===== config.mk =====
export PLATFORM = asap7
export DESIGN_NAME = hash_block_sequencer
export DESIGN_NICKNAME = d
export VERILOG_FILES = /design/src/rtl/hash_seq_pkg.sv /design/src/rtl/hash_block_sequencer_packer.sv /design/src/rtl/hash_block_sequencer.sv
export SDC_FILE = /design/constraint.sdc
export NUM_CORES = 2
export LEC_CHECK = 0
export BUFFER_PORTS_ARGS = -buffer_cell BUFx3_ASAP7_75t_R
export CAP_MARGIN = 20
export CORE_MARGIN = 1
export CORE_UTILIZATION = 50
export CORNER = TC
export CTS_BUF_LIST = BUFx4_ASAP7_75t_R
export CTS_CLUSTER_SIZE = 25
export DETAILED_ROUTE_END_ITERATION = 12
export PLACE_DENSITY = 0.74
export SETUP_SLACK_MARGIN = 40.0
export SYNTH_ARGS = -nofsm -noshare
export SYNTH_HDL_FRONTEND = slang
export SYNTH_SLANG_ARGS = --single-unit

===== constraint.sdc =====
# times in ps, capacitances in fF
create_clock -name clk -period 370 [get_ports clk]
set_input_delay 74 -clock clk [delete_from_list [all_inputs] [get_ports clk]]
set_output_delay 74 -clock clk [all_outputs]
set_load 1 [all_outputs]

===== src/rtl/hash_seq_pkg.sv =====
// Shared state type and sizing helpers for the hash block sequencer.
// Optional byte-count support is enabled with HASH_SEQ_BYTE_COUNT_EN.
package hash_seq_pkg;

  typedef enum logic [1:0] {
    FILL,
    ISSUE,
    WAIT,
    DIGEST
  } state_t;

  function automatic int words_per_block(
    input int block_w,
    input int bus_w
  );
    return block_w / bus_w;
  endfunction

  function automatic int bytes_per_word(input int bus_w);
    return bus_w / 8;
  endfunction

endpackage


===== src/rtl/hash_block_sequencer_packer.sv =====
// Word-indexed block register with write-enable, clear and byte-mask.
// Masked-off bytes of a written word are stored as zero.
module hash_seq_packer
  import hash_seq_pkg::*;
#(
  parameter int BUS_WIDTH   = 64,
  parameter int BLOCK_WIDTH = 1024,
  parameter int IDX_W       = 4
) (
  input  logic                   clk,
  input  logic                   reset_n,
  input  logic                   clr,
  input  logic                   we,
  input  logic [IDX_W-1:0]       idx,
  input  logic [BUS_WIDTH-1:0]   wdata,
  input  logic [BUS_WIDTH/8-1:0] bmask,
  output logic [BLOCK_WIDTH-1:0] block
);

  localparam int BPW = bytes_per_word(BUS_WIDTH);

  logic [BUS_WIDTH-1:0] bits;

  always_comb begin
    bits = '0;
    for (int i = 0; i < BPW; i++)
      bits[i*8 +: 8] = {8{bmask[i]}};
  end

  always_ff @(posedge clk or negedge reset_n) begin
    if (!reset_n)
      block <= '0;
    else if (clr)
      block <= '0;
    else if (we)
      block[idx*BUS_WIDTH +: BUS_WIDTH] <= wdata & bits;
  end

endmodule


===== src/rtl/hash_block_sequencer.sv =====
// Streams bus words into hash blocks and issues init/next/final commands.
// Define HASH_SEQ_BYTE_COUNT_EN to add din_nbytes for a partial last word.
module hash_block_sequencer
  import hash_seq_pkg::*;
#(
  parameter int BUS_WIDTH   = 64,
  parameter int BLOCK_WIDTH = 1024,
  parameter int LEN_WIDTH   = 128
) (
  input  logic                   clk,
  input  logic                   reset_n,
  input  logic [BUS_WIDTH-1:0]   din,
  input  logic                   din_valid,
  input  logic                   din_last,
`ifdef HASH_SEQ_BYTE_COUNT_EN
  input  logic [$clog2(BUS_WIDTH/8+1)-1:0] din_nbytes,
`endif
  output logic                   din_ready,
  output logic                   busy,
  output logic                   done,
  output logic                   len_err,
  output logic                   init,
  output logic                   next,
  output logic                   final_block,
  output logic [BLOCK_WIDTH-1:0] block,
  output logic [LEN_WIDTH-1:0]   data_length,
  input  logic                   hash_ready,
  input  logic                   digest_valid
);

  localparam int WPB   = words_per_block(BLOCK_WIDTH, BUS_WIDTH);
  localparam int BPW   = bytes_per_word(BUS_WIDTH);
  localparam int CNT_W = $clog2(WPB + 1);
  localparam int IDX_W = (WPB > 1) ? $clog2(WPB) : 1;
  localparam int LW1   = LEN_WIDTH + 1;
  localparam logic [LEN_WIDTH-1:0] LEN_MAX = '1;

  state_t               state;
  logic [CNT_W-1:0]     word_cnt;
  logic [LEN_WIDTH-1:0] len_acc;
  logic                 first_blk;
  logic                 is_final;
  logic                 hold;

  logic                 accept;
  logic                 clr;
  logic                 blk_full;
  logic [CNT_W-1:0]     cnt_nxt;
  logic [BPW-1:0]       bmask;
  logic [LW1-1:0]       inc;
  logic [LW1-1:0]       len_sum;

  assign accept   = din_valid & din_ready;
  assign cnt_nxt  = word_cnt + 1'b1;
  assign blk_full = (cnt_nxt == CNT_W'(WPB));
  assign len_sum  = {1'b0, len_acc} + inc;

`ifdef HASH_SEQ_BYTE_COUNT_EN
  localparam int NB_W = $clog2(BPW + 1);

  // zero or out-of-range counts mean a full word
  always_comb begin
    bmask = '1;
    inc   = LW1'(BPW);
    if (din_last && din_nbytes != '0 && din_nbytes < NB_W'(BPW)) begin
      bmask = ~({BPW{1'b1}} << din_nbytes);
      inc   = LW1'(din_nbytes);
    end
  end
`else
  assign bmask = '1;
  assign inc   = LW1'(BPW);
`endif

  assign clr = (state == WAIT && !hold && hash_ready && !is_final) ||
               (state == DIGEST && digest_valid);

  hash_seq_packer #(
    .BUS_WIDTH  (BUS_WIDTH),
    .BLOCK_WIDTH(BLOCK_WIDTH),
    .IDX_W      (IDX_W)
  ) u_packer (
    .clk    (clk),
    .reset_n(reset_n),
    .clr    (clr),
    .we     (accept),
    .idx    (word_cnt[IDX_W-1:0]),
    .wdata  (din),
    .bmask  (bmask),
    .block  (block)
  );

  always_ff @(posedge clk or negedge reset_n) begin
    if (!reset_n) begin
      state       <= FILL;
      word_cnt    <= '0;
      len_acc     <= '0;
      first_blk   <= 1'b1;
      is_final    <= 1'b0;
      hold        <= 1'b0;
      din_ready   <= 1'b0;
      busy        <= 1'b0;
      done        <= 1'b0;
      len_err     <= 1'b0;
      init        <= 1'b0;
      next        <= 1'b0;
      final_block <= 1'b0;
      data_length <= '0;
    end else begin
      init        <= 1'b0;
      next        <= 1'b0;
      final_block <= 1'b0;
      done        <= 1'b0;
      unique case (state)
        FILL: begin
          din_ready <= 1'b1;
          if (accept) begin
            busy     <= 1'b1;
            word_cnt <= cnt_nxt;
            if (len_sum[LEN_WIDTH]) begin
              len_acc <= LEN_MAX;
              len_err <= 1'b1;
            end else begin
              len_acc <= len_sum[LEN_WIDTH-1:0];
            end
            if (blk_full || din_last) begin
              is_final  <= din_last;
              din_ready <= 1'b0;
              state     <= ISSUE;
            end
          end
        end
        ISSUE: begin
          if (hash_ready) begin
            init        <= first_blk;
            next        <= !first_blk && !is_final;
            final_block <= is_final;
            data_length <= len_acc;
            first_blk   <= 1'b0;
            hold        <= 1'b1;
            state       <= WAIT;
          end
        end
        WAIT: begin
          // hash_ready may still reflect the idle core for one cycle
          if (hold) begin
            hold <= 1'b0;
          end else if (hash_ready) begin
            if (is_final) begin
              state <= DIGEST;
            end else begin
              word_cnt  <= '0;
              din_ready <= 1'b1;
              state     <= FILL;
            end
          end
        end
        DIGEST: begin
          if (digest_valid) begin
            done        <= 1'b1;
            busy        <= 1'b0;
            len_acc     <= '0;
            len_err     <= 1'b0;
            data_length <= '0;
            first_blk   <= 1'b1;
            is_final    <= 1'b0;
            word_cnt    <= '0;
            din_ready   <= 1'b1;
            state       <= FILL;
          end
        end
        default: state <= FILL;
      endcase
    end
  end

endmodule

==> summary.txt <==
Floorplan
  • Die W: 43.3 um
  • Core ar.: about 1700 um2
  • Die Span Y: about 43 um
  • IO Pins: 1229
  • Initial Utilization: 0.505
  • Core Rows: 152
  • Die Area: 1880 um2

STA
  • Rel. slew slack: 0.0713
  • RSZ-0062 raised after global routing: yes
  • Final setup margin: -28.9 ps
  • Final worst path period share: 1.08
  • Worst Tran Pin Value: 297 ps
  • Final setup vio count: 109
  • F_max: 2510 MHz
  • Min cycle time layout: 399 ps
  • Slew Viols, Final: 0
  • Final hold violations: 0
  • Final Skew: 12.9 ps

Cells and area
  • Multi-input logic area: 273 um2
  • Fill count: between 8000 and 9000
  • Antenna cells: 0
  • NumNets Final: slightly below 9000
  • Register area: 490 um2
  • Proportion of layout cells with a drive suffix above 1: 0.361
  • Synthesis-to-layout area growth: 30.9%

Global route
  • GRT Residual Overflow: 0
  • Largest net degree at the start of global routing: between 100 and 150
  • First-pass GRT wire length: between 40 and 50 mm
  • GRT Total Usage: 0.201
  • Number of global-route vias before repair: 63700

Clock tree
  • Num CTS Buffers: ~220
  • CTS root buffer: BUFx4
  • TritonCTS clock tree: built
  • CTS max path bufs: 3
  • Worst skew pair latency: between 100 and 150 ps
  • Worst-path clk slew: slightly above 20 ps
  • H-tree depth: 4
  • Sink Count: roughly 1300

Place
  • Final RePlAce weighted congestion: ~0.64
  • PortBufs: about 1200
  • Hpwl dp: 22.1 mm
  • Worst slack, placed: -18.8 ps

Detailed routing
  • Post-route M2 wirelength: approximately 8 mm
  • Vias per std cell: 8.34
  • M4 wire len: 8.59 mm
  • Vias: 76700
  • Routed len/inst: 3.64 um
  • # DRC: 0
  • Post-Route WL: about 34 mm
  • Top layer used by detailed routing: M7
  • Drt initial violations: 3280
  • Router iterations before antenna repair: 5
  • WL M3: ~15 mm
  • Routed Antenna Nets: 0

Setup path
  • Critical Path End Type: flop
  • Crit path DAT: 518 ps
  • R2r startpoint: len_acc[119]
  • Startpoint types: flop
  • Max Fanout on Critical Path: 34
  • Critical path launch point: len_acc[119]
  • Critical Path RT: ~490 ps
  • Setup CP Type: reg2reg

Yosys
  • Synth area leaders: DFFASRHQNx1, OA211x2, INVx1
  • Synthesized area per cell: 0.152 um2
  • Biggest area consumer among synthesized cells: DFFASRHQNx1
  • Async set or reset register ratio after synthesis: 1.00
  • Top cells by count, synth: DFFASRHQNx1, INVx1, AO21x1
  • Top-count cell post-synth: DFFASRHQNx1
  • Synth cell types: 38
  • Primary FF master, synth: DFFASRHQNx1
  • Sequential-to-total area share from yosys stat: 0.574
  • Post-Synthesis Cells: 5637
  • Synth top area share: 0.574
  • Cell area after synthesis: 854 um2
  • Yosys reg bits: 1293
  • Yosys warnings: 1

Power
  • P per Cell Area: 13800 nW/um2
  • Peak supply drop: roughly 0.0071 V
  • Total power: between 15 and 20 mW
  • Static leakage: approximately 960 nW

Run status
  • Failing checks: setup timing
  • Run status: complete, but fails checks

Hold path
  • HP Class: in2async

Flow run
  • # Max-Cap Violations: 0
[what timing repair did]
action / 4_1_cts / 5_1_grt
hold buffers: 205 / 7
setup buffers: 52 / 65
hold endpoints to repair: 1360 / 14
pin swaps: 134 / 95
gates resized for setup: 113 / 142
setup endpoints to repair: 1345 / 2231
cloned: 8 / 41
[through the flow]
step | hold slack (ps) | instance area [um2] | utilization | instances | TNS, ps
after floorplan | 47.3 | 913 | - | 6929 | -2295
after global placement | 57.0 | 1040 | 0.614 | 8463 | -545
after detailed placement | 57.1 | 1040 | 0.614 | 8463 | -867
after CTS | 0.223 | 1100 | 0.650 | 9084 | -629
after global routing | 0.0320 | 1120 | 0.660 | 9197 | -1951
final | 13.7 | 1120 | 0.660 | 9197 | -1444
[sequential cells by signal, indices dropped and copies added, names as in the netlist]
name            count
busy                1
data_length       126
din_ready           1
done                1
final_block         1
first_blk           1
hold                1
init                1
is_final            1
len_acc           126
len_err             1
next                1
state               2
u_packer.block   1024
word_cnt            5
[worst max-delay path, stage by stage, from the launching register on]
cell	delay, ps
DFFASRHQNx1	65
OR4x1	49
OR3x1	38
OR4x1	47
OR3x1	41
BUFx3	28
NOR2x2	25
BUFx12f	27
OR2x2	31
[cells by family (layout without fill, tap and decap cells)]
| group | after synthesis | after routing | share of synthesized area |
|---|---|---|---|
| AOI/OAI and AO/OA | 1821 | 1821 | 0.236 |
| buffers and inverters | 1792 | 3675 | 0.110 |
| DFF | 1293 | 1293 | 0.574 |
| and+or+nand+nor | 729 | 733 | 0.0799 |
| other | 1 | 1293 | 0.0000512 |
| xor gates and xnor gates | 1 | 1 | 0.000188 |
[per-layer routing]
layer	track usage	vias to the layer above
M7	0.00164	-
M6	0.00235	6
M4	0.150	1502
M5	0.0586	67
M1	-	24100
M2	0.426	40700
M3	0.369	10300
[layout by cell type, fill, tap and decap left out, types with 66 or more instances in the layout]
master          n
AO21x1        559
AO22x1         66
AO32x1        417
BUFx2         216
BUFx3        1628
BUFx4         319
BUFx6f        105
DFFASRHQNx1  1293
INVx1        1242
NAND2x1        95
NOR2x1         96
OA211x2       541
OAI22x1       127
OR3x1         152
OR4x1         113
TIEHIx1      1293
[layout make-up]
type | instances | share of cell area
tie cells | 1293 | 0.0506
clock buffers | 308 | 0.0281
inverters | 1270 | 0.0501
flip-flops and latches | 1293 | 0.438
multi-input cells | 2555 | 0.244
repair buffers | 2049 | 0.175
well taps | 381 | 0.00994
clock inverters | 48 | 0.00329
[worst paths after layout]
path                                           end  slack, ps  depth (start not counted)
worst min-delay path            u_packer.block[47]         14                          4
min in group clk                         din_ready         18                          5
worst max register to register         len_acc[61]        -29                          8
worst min register to register      data_length[2]         54                          1
max in group asynchronous          data_length[42]        157                          6
worst max-delay path                   len_acc[61]        -29                          8
[power breakdown]
part | total (mW) | switching [mW] | internal, mW
Combinational | 7.49 | 3.96 | 3.53
Sequential | 4.90 | 0.455 | 4.44
Clock | 3.06 | 1.55 | 1.51
Note: power is estimated with default switching activity, not from simulation.
